$ cat src/rtl/pico_pkg.sv
// Shared types and constants for the picoMIPS control unit: datapath sizes,
// instruction field positions, opcode/ALU/state enums and opcode classing.
package pico_pkg;

  localparam int N     = 8;   // datapath width
  localparam int PSIZE = 6;   // program counter width
  localparam int ISIZE = 18;  // instruction width

  // Instruction word layout: op[17:14] rd[13:11] rs[10:8] imm[7:0]
  localparam int OP_HI  = 17;
  localparam int OP_LO  = 14;
  localparam int RD_HI  = 13;
  localparam int RD_LO  = 11;
  localparam int RS_HI  = 10;
  localparam int RS_LO  = 8;
  localparam int IMM_HI = 7;
  localparam int IMM_LO = 0;

  typedef enum logic [3:0] {
    OP_NOP   = 4'd0,
    OP_ADD   = 4'd1,
    OP_SUB   = 4'd2,
    OP_ADDI  = 4'd3,
    OP_MUL   = 4'd4,
    OP_MULI  = 4'd5,
    OP_IN    = 4'd6,
    OP_OUT   = 4'd7,
    OP_BNZ   = 4'd8,
    OP_JMP   = 4'd9,
    OP_WAITR = 4'd10
  } opcode_e;

  typedef enum logic [1:0] {
    ALU_PASSB = 2'b00,
    ALU_SUB   = 2'b01,
    ALU_ADD   = 2'b10,
    ALU_MUL   = 2'b11
  } alu_func_e;

  typedef enum logic [2:0] {
    S_FETCH    = 3'd0,
    S_EXEC     = 3'd1,
    S_WAIT_IN  = 3'd2,
    S_WAIT_REL = 3'd3,
    S_WB       = 3'd4
  } state_e;

  // Coarse behaviour class; everything the FSM and strobe logic need to know.
  typedef enum logic [2:0] {
    CLS_NOP   = 3'd0,
    CLS_ALU   = 3'd1,
    CLS_IN    = 3'd2,
    CLS_OUT   = 3'd3,
    CLS_BNZ   = 3'd4,
    CLS_JMP   = 3'd5,
    CLS_WAITR = 3'd6
  } op_class_e;

  // Undefined opcodes (11..15) fall into the NOP class.
  function automatic op_class_e op_class(input logic [3:0] op);
    case (op)
      OP_ADD, OP_SUB, OP_ADDI,
      OP_MUL, OP_MULI: op_class = CLS_ALU;
      OP_IN:           op_class = CLS_IN;
      OP_OUT:          op_class = CLS_OUT;
      OP_BNZ:          op_class = CLS_BNZ;
      OP_JMP:          op_class = CLS_JMP;
      OP_WAITR:        op_class = CLS_WAITR;
      default:         op_class = CLS_NOP;
    endcase
  endfunction

endpackage

$ cat src/rtl/pico_ctrl_if.sv
// Bus between the control unit and the rest of the picoMIPS datapath
// (program memory, ALU, register file, PC and the switch input port).
interface pico_ctrl_if;
  import pico_pkg::*;

  logic [ISIZE-1:0] instr;
  logic [N-1:0]     alu_result;
  logic             in_valid;
  logic             in_ack;
  logic [1:0]       ALUFunc;
  logic [2:0]       rd_addr;
  logic [2:0]       rs_addr;
  logic [N-1:0]     imm;
  logic             b_sel;
  logic             wd_sel;
  logic             reg_we;
  logic             out_load;
  logic             pc_inc;
  logic             pc_load;
  logic [PSIZE-1:0] pc_target;
  logic             z_flag;

  // Control unit side
  modport master (
    input  instr, alu_result, in_valid,
    output in_ack, ALUFunc, rd_addr, rs_addr, imm, b_sel, wd_sel,
           reg_we, out_load, pc_inc, pc_load, pc_target, z_flag
  );

  // Datapath side
  modport slave (
    output instr, alu_result, in_valid,
    input  in_ack, ALUFunc, rd_addr, rs_addr, imm, b_sel, wd_sel,
           reg_we, out_load, pc_inc, pc_load, pc_target, z_flag
  );

endinterface

$ cat src/rtl/pico_idecode.sv
// Combinational instruction decoder: splits IR into fields and derives the
// ALU function, operand/write-data selects and the instruction class.
module pico_idecode
  import pico_pkg::*;
(
  input  logic [ISIZE-1:0] i_ir,
  output op_class_e        o_cls,
  output logic [1:0]       o_alu_func,
  output logic             o_b_sel,
  output logic             o_wd_sel,
  output logic [2:0]       o_rd,
  output logic [2:0]       o_rs,
  output logic [N-1:0]     o_imm
);

  logic [3:0] w_op;

  assign w_op  = i_ir[OP_HI:OP_LO];
  assign o_rd  = i_ir[RD_HI:RD_LO];
  assign o_rs  = i_ir[RS_HI:RS_LO];
  assign o_imm = i_ir[IMM_HI:IMM_LO];
  assign o_cls = op_class(w_op);

  // ALU function and selects per opcode; non-ALU ops leave the ALU in pass-B
  always_comb begin
    o_alu_func = ALU_PASSB;
    o_b_sel    = 1'b0;
    o_wd_sel   = 1'b0;
    case (w_op)
      OP_ADD:  o_alu_func = ALU_ADD;
      OP_SUB:  o_alu_func = ALU_SUB;
      OP_ADDI: begin
        o_alu_func = ALU_ADD;
        o_b_sel    = 1'b1;
      end
      OP_MUL:  o_alu_func = ALU_MUL;
      OP_MULI: begin
        o_alu_func = ALU_MUL;
        o_b_sel    = 1'b1;
      end
      OP_IN:   o_wd_sel = 1'b1;
      default: ;
    endcase
  end

endmodule

$ cat src/rtl/pico_ctrl.sv
// picoMIPS multicycle control unit. Holds the instruction register, the
// FETCH/EXEC/WAIT/WB sequencer, the zero flag and the one-cycle WB strobes.
module pico_ctrl
  import pico_pkg::*;
(
  input  logic       clk,
  input  logic       reset,
  pico_ctrl_if.master bus
);

  state_e           r_state;
  logic [ISIZE-1:0] r_ir;
  logic             r_z;
  logic             r_reg_we;
  logic             r_in_ack;
  logic             r_out_load;
  logic             r_pc_inc;
  logic             r_pc_load;

  op_class_e        w_cls;
  op_class_e        w_fetch_cls;
  logic [1:0]       w_alu_func;
  logic             w_b_sel;
  logic             w_wd_sel;
  logic [2:0]       w_rd;
  logic [2:0]       w_rs;
  logic [N-1:0]     w_imm;

  logic             w_reg_we;
  logic             w_in_ack;
  logic             w_out_load;
  logic             w_pc_inc;
  logic             w_pc_load;

  pico_idecode u_idecode (
    .i_ir       (r_ir),
    .o_cls      (w_cls),
    .o_alu_func (w_alu_func),
    .o_b_sel    (w_b_sel),
    .o_wd_sel   (w_wd_sel),
    .o_rd       (w_rd),
    .o_rs       (w_rs),
    .o_imm      (w_imm)
  );

  // Class of the word on the instruction bus, used to pick the FETCH successor
  assign w_fetch_cls = op_class(bus.instr[OP_HI:OP_LO]);

  // Strobe pattern to register on entry to WB; BNZ sees z_flag as it stands now,
  // which already includes an ALU op retired just before it
  always_comb begin
    w_reg_we   = (w_cls == CLS_ALU) || (w_cls == CLS_IN);
    w_in_ack   = (w_cls == CLS_IN);
    w_out_load = (w_cls == CLS_OUT);
    w_pc_load  = (w_cls == CLS_JMP) || ((w_cls == CLS_BNZ) && !r_z);
    w_pc_inc   = !w_pc_load;
  end

  // Sequencer, IR, zero flag and registered WB strobes
  always_ff @(posedge clk or posedge reset) begin
    if (reset) begin
      r_state    <= S_FETCH;
      r_ir       <= '0;
      r_z        <= 1'b0;
      r_reg_we   <= 1'b0;
      r_in_ack   <= 1'b0;
      r_out_load <= 1'b0;
      r_pc_inc   <= 1'b0;
      r_pc_load  <= 1'b0;
    end else begin
      r_reg_we   <= 1'b0;
      r_in_ack   <= 1'b0;
      r_out_load <= 1'b0;
      r_pc_inc   <= 1'b0;
      r_pc_load  <= 1'b0;
      case (r_state)
        S_FETCH: begin
          r_ir <= bus.instr;
          case (w_fetch_cls)
            CLS_IN:    r_state <= S_WAIT_IN;
            CLS_WAITR: r_state <= S_WAIT_REL;
            default:   r_state <= S_EXEC;
          endcase
        end
        S_EXEC: begin
          r_state    <= S_WB;
          r_reg_we   <= w_reg_we;
          r_in_ack   <= w_in_ack;
          r_out_load <= w_out_load;
          r_pc_inc   <= w_pc_inc;
          r_pc_load  <= w_pc_load;
        end
        S_WAIT_IN: begin
          if (bus.in_valid) begin
            r_state    <= S_WB;
            r_reg_we   <= w_reg_we;
            r_in_ack   <= w_in_ack;
            r_out_load <= w_out_load;
            r_pc_inc   <= w_pc_inc;
            r_pc_load  <= w_pc_load;
          end
        end
        S_WAIT_REL: begin
          if (!bus.in_valid) begin
            r_state    <= S_WB;
            r_reg_we   <= w_reg_we;
            r_in_ack   <= w_in_ack;
            r_out_load <= w_out_load;
            r_pc_inc   <= w_pc_inc;
            r_pc_load  <= w_pc_load;
          end
        end
        S_WB: begin
          r_state <= S_FETCH;
          if (w_cls == CLS_ALU)
            r_z <= (bus.alu_result == '0);
        end
        default: r_state <= S_FETCH;
      endcase
    end
  end

  assign bus.ALUFunc   = w_alu_func;
  assign bus.rd_addr   = w_rd;
  assign bus.rs_addr   = w_rs;
  assign bus.imm       = w_imm;
  assign bus.b_sel     = w_b_sel;
  assign bus.wd_sel    = w_wd_sel;
  assign bus.reg_we    = r_reg_we;
  assign bus.in_ack    = r_in_ack;
  assign bus.out_load  = r_out_load;
  assign bus.pc_inc    = r_pc_inc;
  assign bus.pc_load   = r_pc_load;
  assign bus.pc_target = w_imm[PSIZE-1:0];
  assign bus.z_flag    = r_z;

endmodule

$ cat src/flat_wrapper.sv
// flat-port wrapper written by rule: the top's interface ports become plain ports
module pico_ctrl_flat import pico_pkg::*;
  (clk, reset, bus_instr, bus_alu_result, bus_in_valid, bus_in_ack, bus_ALUFunc, bus_rd_addr, bus_rs_addr, bus_imm, bus_b_sel, bus_wd_sel, bus_reg_we, bus_out_load, bus_pc_inc, bus_pc_load, bus_pc_target, bus_z_flag);
  pico_ctrl_if bus_i ();
  input  logic clk;
  input  logic reset;
  input wire logic [$bits(bus_i.instr)-1:0] bus_instr;
  input wire logic [$bits(bus_i.alu_result)-1:0] bus_alu_result;
  input wire logic [$bits(bus_i.in_valid)-1:0] bus_in_valid;
  output wire logic [$bits(bus_i.in_ack)-1:0] bus_in_ack;
  output wire logic [$bits(bus_i.ALUFunc)-1:0] bus_ALUFunc;
  output wire logic [$bits(bus_i.rd_addr)-1:0] bus_rd_addr;
  output wire logic [$bits(bus_i.rs_addr)-1:0] bus_rs_addr;
  output wire logic [$bits(bus_i.imm)-1:0] bus_imm;
  output wire logic [$bits(bus_i.b_sel)-1:0] bus_b_sel;
  output wire logic [$bits(bus_i.wd_sel)-1:0] bus_wd_sel;
  output wire logic [$bits(bus_i.reg_we)-1:0] bus_reg_we;
  output wire logic [$bits(bus_i.out_load)-1:0] bus_out_load;
  output wire logic [$bits(bus_i.pc_inc)-1:0] bus_pc_inc;
  output wire logic [$bits(bus_i.pc_load)-1:0] bus_pc_load;
  output wire logic [$bits(bus_i.pc_target)-1:0] bus_pc_target;
  output wire logic [$bits(bus_i.z_flag)-1:0] bus_z_flag;
  assign bus_i.instr = bus_instr;
  assign bus_i.alu_result = bus_alu_result;
  assign bus_i.in_valid = bus_in_valid;
  assign bus_in_ack = bus_i.in_ack;
  assign bus_ALUFunc = bus_i.ALUFunc;
  assign bus_rd_addr = bus_i.rd_addr;
  assign bus_rs_addr = bus_i.rs_addr;
  assign bus_imm = bus_i.imm;
  assign bus_b_sel = bus_i.b_sel;
  assign bus_wd_sel = bus_i.wd_sel;
  assign bus_reg_we = bus_i.reg_we;
  assign bus_out_load = bus_i.out_load;
  assign bus_pc_inc = bus_i.pc_inc;
  assign bus_pc_load = bus_i.pc_load;
  assign bus_pc_target = bus_i.pc_target;
  assign bus_z_flag = bus_i.z_flag;
  pico_ctrl u_core (.clk(clk), .reset(reset), .bus(bus_i));
endmodule
$ cat config.mk
export PLATFORM = asap7
export DESIGN_NAME = pico_ctrl_flat
export DESIGN_NICKNAME = d
export VERILOG_FILES = /design/src/rtl/pico_pkg.sv /design/src/rtl/pico_ctrl_if.sv /design/src/rtl/pico_idecode.sv /design/src/rtl/pico_ctrl.sv /design/src/flat_wrapper.sv
export SDC_FILE = /design/constraint.sdc
export NUM_CORES = 1
export LEC_CHECK = 0
export ABC_AREA = 1
export BUFFER_PORTS_ARGS = -buffer_cell BUFx2_ASAP7_75t_R
export CELL_PAD_IN_SITES_DETAIL_PLACEMENT = 1
export CELL_PAD_IN_SITES_GLOBAL_PLACEMENT = 1
export CORE_MARGIN = 1.5
export CORE_UTILIZATION = 30
export CORNER = BC
export DETAILED_ROUTE_END_ITERATION = 16
export GPL_TIMING_DRIVEN = 0
export HOLD_SLACK_MARGIN = 3.0
export PLACE_DENSITY_LB_ADDON = 0.1
export SETUP_SLACK_MARGIN = 15.0
export SYNTH_ARGS = -nofsm -noshare
export SYNTH_HDL_FRONTEND = slang
export SYNTH_HIERARCHICAL = 1
export SYNTH_MINIMUM_KEEP_SIZE = 0
export SYNTH_SLANG_ARGS = --single-unit
$ cat constraint.sdc
# times in ps, capacitances in fF
create_clock -name clk -period 500 [get_ports clk]
set_clock_uncertainty 15 [all_clocks]
set_input_delay 100 -clock clk [delete_from_list [all_inputs] [get_ports clk]]
set_output_delay 100 -clock clk [all_outputs]
set_load 1 [all_outputs]
=== Word-level counts from Yosys, hierarchy flattened ===
Memories as Yosys holds them, arrays and structs flattened.
Index checks and enable logic that the tools add are counted.

* Memories: 2
* Word-level logic and storage cells: 63
* Output and inout port bits: 30
* Bits in read-only memories: 96
* Register bits after elaboration: 27
* Bits of input ports: 29

* Muxes and demuxes: 22
* Eq/ne operators: 19
* Reduce and logical (&&, ||, !) cells: 12

{| class="wikitable"
|+ Memories
! name !! words !! width !! read ports !! clocked after Yosys merged registers in !! wr ports !! RTL line !! text
|-
| (no name shown) || 16 || 3 || 1 || 0 || 0 || pico_pkg.sv:61 || <nowiki>case (op)</nowiki>
|-
| (no name shown) || 16 || 3 || 1 || 0 || 0 || pico_pkg.sv:61 ||
|}

{| class="wikitable"
|+ Operators by type and width
! operator !! number
|-
| $eq A3 B2 Y1 const B || 5
|-
| $pmux W1 S3 || 5
|-
| $eq A3 B3 Y1 const B || 4
|-
| $eq A4 B3 Y1 const B || 3
|-
| $mux W1 || 12
|-
| $pmux W3 S4 || 1
|-
| $eq A4 B2 Y1 const B || 2
|-
| $logic_not A8 Y1 || 1
|-
| $eq A3 B1 Y1 const B || 2
|-
| $mux W3 || 2
|-
| $pmux W2 S3 || 1
|-
| $reduce_or A2 Y1 || 3
|-
| $eq A4 B1 Y1 const B || 1
|-
| $ne A2 B2 Y1 const B || 2
|-
| $pmux W2 S2 || 1
|-
| $reduce_and A2 Y1 || 2
|-
| $logic_not A3 Y1 || 1
|-
| $logic_not A1 Y1 || 2
|-
| $logic_or A1 B1 Y1 || 2
|-
| $logic_and A1 B1 Y1 || 1
|}

=== Depth between registers and ports, before layout ===
Gate-level depths: netlist (run 1).
An unclocked memory read counts as a cell.

* Word-level depth: 7
* Mapped depth: 10
* Depth with buffers taken out: 10

=== By module ===
Netlist (run 1), hierarchy kept.

{| class="wikitable"
|+ By module, submodules not included
! module !! area an instance (um^2) !! cells an instance !! seq. area each (um^2) !! times used
|-
| pico_ctrl || 21.097 || 155 || 10.235 || 1
|-
| pico_idecode || 3.514 || 39 || 0.000 || 1
|}

=== Worst setup path after synthesis (run 1) ===
No wires, ideal clock.

* Path type: register to output
* Start point: register u_core.r_ir[15]
* End point: output port bus_wd_sel
* Arrival time: 111.7 ps
* Buffers on the path: 0
* Data required time: 385.0 ps
* Slack: 273.3 ps
* Cell stages (with the launch flop): 5
* Cells stage by stage: DFFASRHQNx1 -> INVx1 -> INVx5 -> NOR2x2 -> AND3x1

* Longest elaborated chain between the ends: 2

{| class="wikitable"
|+ RTL lines
! what !! RTL line !! text
|-
| start, declared || pico_ctrl.sv:12 || <nowiki>logic [ISIZE-1:0] r_ir;</nowiki>
|-
| start signal, assigned || pico_ctrl.sv:78 || <nowiki>r_ir <= bus.instr;</nowiki>
|-
| $eq A4 B3 Y1 || pico_idecode.sv:29 || <nowiki>case (w_op)</nowiki>
|-
| $mux W1 || pico_idecode.sv:29 ||
|-
| end, declared || flat_wrapper.sv:16 || <nowiki>output wire logic [$bits(bus_i.wd_sel)-1:0] bus_wd_sel;</nowiki>
|}

No other way between the ends.

=== Worst setup path after layout (run 1) ===
Ends and elaborated chain as after synthesis.

==> reports/results.ini, run 1 <==
[run_status]
outcome=complete, no violations

[sta]
final-hold-violation-count=0
maxSlewViolCount=0
rsz0062_at_grt=no
layout_min_cycle_time_ps=293
worstMarginPinSlew_ps=171
fin_crit_sh_pct=58.5
finalSetupViolCount=0
max_slew_margin_pct=46.5
fin_hold_ws_ps=33.3
fin_setup_tns_ps=0
fmax_mhz=3420
worst_slack_ps=207

[worst_setup_path]
crit_path_cell_trace=INVx1 > INVx5 > NOR2x2 > AND3x1 > BUFx2
arrival_ps=178
cpPeakStageDelay_ps=51
endpoint_kind=output port
crit_type=reg2out
cpMaxStageDelayCell=DFFASRHQNx1
required_ps=385
path_max_fanout=5
crit_family=buffers and inverters
cp_num_buf_inv=3
startpoint_type=flop

[layout]
drive_above_1_share_pct=41.5
design_area_sq_um=32.2
nets=312
fillers=571
fin_cells=348
antenna_cells_inserted=0
area_growth_pct=30.9
register_area_sq_um=10.2
post-route-util_pct=40.1
multi_input_area_sq_um=9.70

[detailed_routing]
drc=0
vias_per_cell=4.79
drt-initial-drc-count=31
wire_per_inst_um=1.31
wl_um=457
dr.pass1.iters=2
postRouteAntennaNets=0
route.vias.total=1668

[worst_hold_path]
hold_path.class=reg2reg

[placement]
routabilityCongestion=0.508
dp.cells=344
post-place-ws_ps=253
place_area_sq_um=31.9
port_buffers=58
dp_hpwl_um=383

[clock_tree]
htree_levels=1
clkSinkCount=27
cts_setup_buffers=0
cts_max_path_buffers=2
hold_buffers=0
cts_resized=0
clk_latency_ps=39
cts_tree=done
clkTransAtPathRegs_ps=37
cts_buffers=3
root_buffer=BUFx2

[power]
finalPower_mw=0.533
p_per_area_mw_per_mm2=16500
ir_drop_mv=2.79
pwr-share-seq_pct=28.8
clockPowerShare_pct=6.9
cell_internal_pwr_mw=0.306
p_switching_mw=0.226
combPwrFrac_pct=64.2
p_leak_nw=14.8
switching_share_pct=42.5

[floorplan]
die_h_um=12.1
dieArea_sq_um=145
rows=33
core-area_sq_um=80.4
ioPinCount=59
start_util_pct=30.6
die_w_um=12.1

[yosys]
syn_area_sq_um=24.6
syn_area_per_cell_sq_um=0.127
yosys_warnings=34
ys_types=27
synth-seq-cells=27
netlist_instances=194
seq_area_frac_synth_pct=41.6

[global_route]
grt_usage_pct=4.02
grt_max_degree=28
grt_pass1_wl_um=771
grt_pass1_vias=1751
grt_remaining_overflow=0

[job]
cap_violations=0

-- cell usage after synthesis, drive strengths merged --
cell type / number / area (sq um)
INV: 44 / 2.10
NOR2: 35 / 3.18
DFFASRHQN: 27 / 10.2
BUF: 26 / 2.54
AO21: 19 / 1.84
NAND2: 18 / 1.69
OAI21: 8 / 0.933
NAND3: 4 / 0.773
AND2: 3 / 0.262
AND3: 2 / 0.175
AOI21: 2 / 0.233
AND4: 1 / 0.102
NOR3: 1 / 0.160
OA21: 1 / 0.102
OR3: 1 / 0.0875
TIEHI: 1 / 0.0437
XOR2: 1 / 0.160
-- sequential cells by signal (all words and copies together), names as in the netlist --
| register | cells |
|---|---|
| u_core/bus.z_flag | 1 |
| u_core/bus.pc_inc | 1 |
| u_core/r_state | 3 |
| u_core/bus.reg_we | 1 |
| u_core/bus.in_ack | 1 |
| u_core/r_ir | 18 |
| u_core/bus.out_load | 1 |
| u_core/bus.pc_load | 1 |
-- layer usage --
metal / global-route usage, % / up-vias / share of wire [%] / routed length, um
M3: 7.38 / 75 / 43 / 195
M6: 0 / 0 / 0 / 0
M7: 0 / - / 0 / 0
M4: 1.78 / 38 / 8.1 / 37
M5: 2.56 / 0 / 10 / 47
M1: - / 698 / - / -
M2: 8.12 / 857 / 39 / 177
-- path summary, 6_finish.rpt --
| path | slack (ps) | cells after the start | endpoint | start |
|---|---|---|---|---|
| hold reg to reg | 33 | 3 | u_core/bus.z_flag | u_core/bus.z_flag |
| min in group asynchronous | 84 | 2 | u_core/r_ir[1] | reset |
| hold / removal | 33 | 3 | u_core/bus.z_flag | u_core/bus.z_flag |
| setup / recovery | 207 | 5 | bus_wd_sel | u_core/r_ir[15] |
| max in group asynchronous | 357 | 2 | u_core/r_state[2] | reset |
| setup reg to reg | 287 | 10 | u_core/bus.reg_we | u_core/r_ir[15] |
-- placed cells by master (no fill, tap or decap), types with 2 or more instances in the layout --
master / netlist / final
AOI21x1: 2 / 2
NAND3x1: 3 / 3
INVx1: 37 / 37
TIEHIx1: 1 / 27
INVx4: 1 / 2
AO21x2: 12 / 12
BUFx6f: 3 / 3
AND3x1: 2 / 2
INVx2: 5 / 5
NAND2x1: 16 / 16
NAND2x2: 2 / 2
NOR2x2: 2 / 2
BUFx2: 20 / 81
AND2x2: 3 / 3
OAI21x1: 8 / 8
NOR2x1: 33 / 33
DFFASRHQNx1: 27 / 27
AO21x1: 7 / 7
BUFx12f: 2 / 2
-- power groups by stage --
stage,sequential [mW],combinational (mW),clock [mW]
5_1_grt,0.157,0.364,0.0396
3_5_place_dp,0.157,0.348,0
4_1_cts,0.154,0.348,0.0385
6_report,0.154,0.342,0.0369
2_1_floorplan,0.154,0.277,0
3_3_place_gp,0.156,0.346,0
-- tightest hold or removal path, delay by kind of cell (launching register included) --
kind,cells,cell delay [ps]
flip-flops,1,42
buffers and inverters,1,10
AO/OA/AOI/OAI,2,12
-- layout make-up --
class	instances	area share, %
Buffer	26	7.88
Timing Repair Buffer	58	13.1
Sequential cell	27	31.8
Tap cell	66	5.98
Clock buffer	3	0.679
Tie cell	27	3.67
Inverter	44	6.52
Multi-Input combinational cell	96	30.1
Clock inverter	1	0.272
-- kinds of logic (layout without fill, tap and decap cells) --
logic type,count (synthesis),after routing,share of synthesized area (%)
XOR/XNOR,1,1,0.652
other,1,27,0.178
buffers and inverters,70,132,18.8
AO/OA/AOI/OAI,30,30,12.6
AND/OR/NAND/NOR,65,65,26.1
flip-flops,27,27,41.6
Power figures use the tool's default switching activity.
==> run 2, diff against run 1 <==
Clock period 500 ps to 250 ps, I/O delays scaled along.
==> reports/results.ini, run 2 (synthesis results as in run 1) <==
[run_status]
outcome=complete, no violations

[floorplan]
die_w_um=12.1
core-area_sq_um=80.4
rows=33
ioPinCount=59
die_h_um=12.1
dieArea_sq_um=145
start_util_pct=30.6

[detailed_routing]
dr.pass1.iters=2
route.vias.total=1697
drt-initial-drc-count=30
wire_per_inst_um=1.30
postRouteAntennaNets=0
drc=0
wl_um=463
vias_per_cell=4.78

[sta]
layout_min_cycle_time_ps=227
fin_crit_sh_pct=90.8
rsz0062_at_grt=no
fmax_mhz=4400
final-hold-violation-count=0
worstMarginPinSlew_ps=170
maxSlewViolCount=0
fin_hold_ws_ps=4.71
finalSetupViolCount=0
fin_setup_tns_ps=0
max_slew_margin_pct=46.8

[layout]
antenna_cells_inserted=0
final_common_cell=BUFx2
top_register=u_core/r_ir
final_cell_mix=85 x BUFx2, 34 x INVx1, 32 x NOR2x1
fin_cells=355
nets=319
top_regs=u_core/r_ir (18), u_core/r_state (3)
area_growth_pct=34.1
design_area_sq_um=33.0
largest_reg_flops=18
drive_above_1_share_pct=44.6

[global_route]
grt_max_degree=28
grt_usage_pct=4.03
grt_pass1_vias=1762
grt_pass1_wl_um=774
grt_remaining_overflow=0

[worst_setup_path]
path_max_fanout=4
cpMaxStageDelayCell=DFFASRHQNx1
r2r_slack_ps=48
crit_type=reg2out
startpoint_type=flop
required_ps=185
endpoint_kind=output port
cpPeakStageDelay_ps=51
arrival_ps=162
crit_path_cell_trace=INVx2 > INVx5 > NOR2x2 > AND3x1 > BUFx2

[clock_tree]
root_buffer=BUFx2
cts_tree=done
clk_latency_ps=39
cts_max_path_buffers=2
clkSinkCount=27
cts_buffers=3
htree_levels=1
clkTransAtPathRegs_ps=37

[job]
cap_violations=0

[power]
p_leak_nw=15.4
ir_drop_mv=5.62
p_per_area_mw_per_mm2=33100

[placement]
place_area_sq_um=31.9
dp_hpwl_um=383
routabilityCongestion=0.508
port_buffers=58
dp.cells=344

[worst_hold_path]
hold_path.class=in2reg

[run 2: cell count changes in the layout (fill, tap and decap cells not counted), sizes merged]
cell  delta
BUF      +7
[run 2: worst paths after layout]
check | from | depth (start not counted) | to
hold / removal | bus_instr[7] | 2 | u_core/r_ir[7]
setup / recovery | u_core/r_ir[15] | 5 | bus_wd_sel
hold reg to reg | u_core/bus.z_flag | 3 | u_core/bus.z_flag
setup reg to reg | u_core/r_ir[17] | 10 | u_core/bus.reg_we
min in group asynchronous | reset | 2 | u_core/r_ir[1]
max in group asynchronous | reset | 2 | u_core/r_state[2]
[run 2: layer usage]
| layer | up-vias | track usage (%) | wire length, um |
|---|---|---|---|
| M1 | 711 | - | - |
| M2 | 873 | 8.12 | 179 |
| M3 | 75 | 7.42 | 201 |
| M4 | 38 | 1.78 | 37 |
| M5 | 0 | 2.56 | 45 |
| M6 | 0 | 0 | 0 |
| M7 | - | 0 | 0 |
[run 2: layout make-up]
cell class | instances | area (sq um)
tie | 27 | 1.18
inverter | 44 | 2.14
tap | 66 | 1.92
fill | 578 | 47.4
multi-input combinational | 96 | 9.89
clock inverter | 1 | 0.0875
timing repair buffer | 65 | 4.78
clock buffer | 3 | 0.219
sequential | 27 | 10.2
buffer | 26 | 2.54
[run 2: stage by stage]
stage | worst slack [ps] | util (%) | total power, mW
finish | 23.0 | 41.1 | 1.09
global route | 14.9 | 41.1 | 1.15
CTS | 15.8 | 40.3 | 1.09
detailed placement | 41.4 | 39.7 | 1.01
global placement | 41.8 | 39.7 | 1.00
floorplan | 53.4 | - | 0.862
[run 2: worst max-delay path: cells and delay by family, from the launching register on]
kind / cells / cell delay, ps
flip-flops: 1 / 51
buffers and inverters: 3 / 42
AND/OR/NAND/NOR: 2 / 30
[run 2: what timing repair did]
item | 4_1_cts | 5_1_grt
pin swaps | 0 | 0
setup buffers | 2 | 1
endpoints found under the hold margin | 0 | 4
hold buffers | 0 | 4
endpoints found under the setup margin | 4 | 4
resized for setup | 1 | 4
[run 2: where the power goes]
group          switching, mW  leakage (nW)  internal [mW]
registers             0.0553          3.03          0.253
logic                  0.356          12.2          0.355
clock network         0.0542         0.196         0.0195
==> run 3, diff against run 2 <==
--- a/config.mk
+++ b/config.mk
@@ -6,5 +6,5 @@
 export NUM_CORES = 1
 export LEC_CHECK = 0
-export ABC_AREA = 1
+export ABC_AREA = 0
 export BUFFER_PORTS_ARGS = -buffer_cell BUFx2_ASAP7_75t_R
 export CELL_PAD_IN_SITES_DETAIL_PLACEMENT = 1
--- a/constraint.sdc
+++ b/constraint.sdc
@@ -4,3 +4,3 @@
 set_input_delay 50 -clock clk [delete_from_list [all_inputs] [get_ports clk]]
 set_output_delay 50 -clock clk [all_outputs]
-set_load 1 [all_outputs]
+set_load 5 [all_outputs]
==> reports/results.ini, run 3 <==
[floorplan]
start_util_pct=30.5
rows=31
core-area_sq_um=71.0
dieArea_sq_um=132
die_w_um=11.5
ioPinCount=59
die_h_um=11.5

[placement]
dp.cells=313
dp_hpwl_um=378
routabilityCongestion=0.504
port_buffers=58

[worst_setup_path]
r2r_slack_ps=49
required_ps=185
crit_type=reg2out
r2r-start=u_core/r_ir[16]
critPathLaunch=u_core/r_ir[16]
cp_num_buf_inv=2
arrival_ps=164
cpPeakStageDelay_ps=47
endpoint_kind=output port
path_max_fanout=6
crit_family=flip-flops
cpMaxStageDelayCell=DFFASRHQNx1
startpoint_type=flop
crit_path_cell_trace=INVx2 > XOR2x1 > AND3x2 > BUFx2

[job]
cap_violations=0

[sta]
final-hold-violation-count=0
fin_crit_sh_pct=91.5
max_slew_margin_pct=48.8
fin_setup_tns_ps=0
worstMarginPinSlew_ps=164
rsz0062_at_grt=no
maxSlewViolCount=0
fmax_mhz=4370
finalSetupViolCount=0
layout_min_cycle_time_ps=229
fin_hold_ws_ps=18.6

[yosys]
seq_area_frac_synth_pct=47.3
netlist_instances=167
yosys_warnings=34
synth-seq-cells=27
syn_area_per_cell_sq_um=0.130
synth-compound-area-share_pct=14.0
synth_fa_ha_area_share_pct=0
synth_common_cells=34 x INVx1, 27 x DFFASRHQNx1, 21 x BUFx2, 21 x OA21x2, 20 x OR3x1
ys_types=29
synth_simple_gate_area_share_pct=17.8
synth_top_area_share_pct=47.3
synth_flop_cell=DFFASRHQNx1
synth_most_common_cell=INVx1
syn_area_sq_um=21.7
yosys-top-cells-area=DFFASRHQNx1 47%, OA21x2 9.9%, OR3x1 8.1%, BUFx2 7.1%, INVx1 6.9%
yosysTopAreaCell=DFFASRHQNx1
synth_async_sr_flop_share_pct=100
synth_comb_area_leader=simple AND/OR/NAND/NOR gates
synth_xor_area_share_pct=3.03

[detailed_routing]
vias_per_cell=5.22
dr.pass1.iters=3
drt-initial-drc-count=35
wl_m2_um=198
drc=0
wl_um=470
postRouteAntennaNets=0
m4_length_um=32
route.vias.total=1664
wire_per_inst_um=1.47
route.m3.wl_um=202

[layout]
fillers=521
final_cell_mix=82 x BUFx2, 31 x INVx1, 27 x DFFASRHQNx1, 27 x TIEHIx1, 21 x OA21x2
register_area_sq_um=10.2
top_register=u_core/r_ir
post-route-util_pct=41.6
fin_cells=319
top_regs=u_core/r_ir (18), u_core/r_state (3)
final_common_cell=BUFx2
largest_reg_flops=18
nets=287
antenna_cells_inserted=0
multi_input_area_sq_um=7.54
area_growth_pct=36.2
drive_above_1_share_pct=51.4

[clock_tree]
cts_tree=done
cts_buffers=3
cts_max_path_buffers=2
htree_levels=1
clkSinkCount=27
clkTransAtPathRegs_ps=34
root_buffer=BUFx2
clk_latency_ps=38
hold_buffers=0

[global_route]
grt_usage_pct=4.39
grt_max_degree=28
grt_remaining_overflow=0
grt_pass1_wl_um=761
grt_pass1_vias=1609

[worst_hold_path]
hp-start=bus_instr[15]
hold_path.class=in2reg

[power]
p_leak_nw=14.6
p_per_area_mw_per_mm2=38800
ir_drop_mv=6.10

[run_status]
outcome=complete, no violations

## run 3: path summary, 6_finish.rpt
check	endpoint	depth (start not counted)
worst max register to register	u_core/bus.z_flag	8
max in group asynchronous	u_core/r_ir[14]	2
min in group asynchronous	u_core/bus.reg_we	2
worst min register to register	u_core/r_ir[2]	2
worst max-delay path	bus_b_sel	4
worst min-delay path	u_core/r_state[1]	3
## run 3: worst register-to-register path, stage by stage, from the launching register on
cell	delay [ps]
DFFASRHQNx1	47
INVx2	16
INVx3	12
AO21x1	15
OA21x2	20
INVx1	10
OR5x1	37
NOR2x1	9
AO21x2	12
## run 3: where the power goes
part | internal [mW] | switching (mW)
sequential | 0.260 | 0.0313
clock | 0.0438 | 0.0489
combinational | 0.355 | 0.405
total | 0.659 | 0.485
## run 3: cells by family after synthesis
logic type / after synthesis
buffers and inverters: 65
other: 1
AO/OA/AOI/OAI: 29
flip-flops: 27
XOR/XNOR: 4
AND/OR/NAND/NOR: 41
## run 3: layout make-up
type	instances	area share [%]
Clock buffer	4	1.53
Timing Repair Buffer	60	14.9
Sequential cell	27	34.7
Tie cell	27	4.00
Tap cell	62	6.13
Buffer	26	6.87
Multi-Input combinational cell	74	25.6
Inverter	39	6.28
## run 3: routing by layer
metal / vias up / part of all wire (%) / global-route usage (%)
M1: 659 / - / -
M2: 881 / 42 / 9.51
M3: 88 / 43 / 8.26
M4: 36 / 6.8 / 1.55
M5: 0 / 7.9 / 2.25
M6: 0 / 0 / 0
M7: - / 0 / 0
## run 3: stage by stage
stage	total power [mW]	setup slack, ps	cell area (sq um)
after floorplan	0.906	53.0	22.8
after global placement	1.05	44.2	28.8
after detailed placement	1.06	42.2	28.8
after CTS	1.15	19.7	29.3
after global routing	1.19	15.1	29.5
final	1.14	21.2	29.5
## run 3: timing repair
action / 4_1_cts / 5_1_grt
setup buffers: 0 / 2
setup endpoints to repair: 3 / 2
resized for setup: 3 / 0
pin swaps: 0 / 0
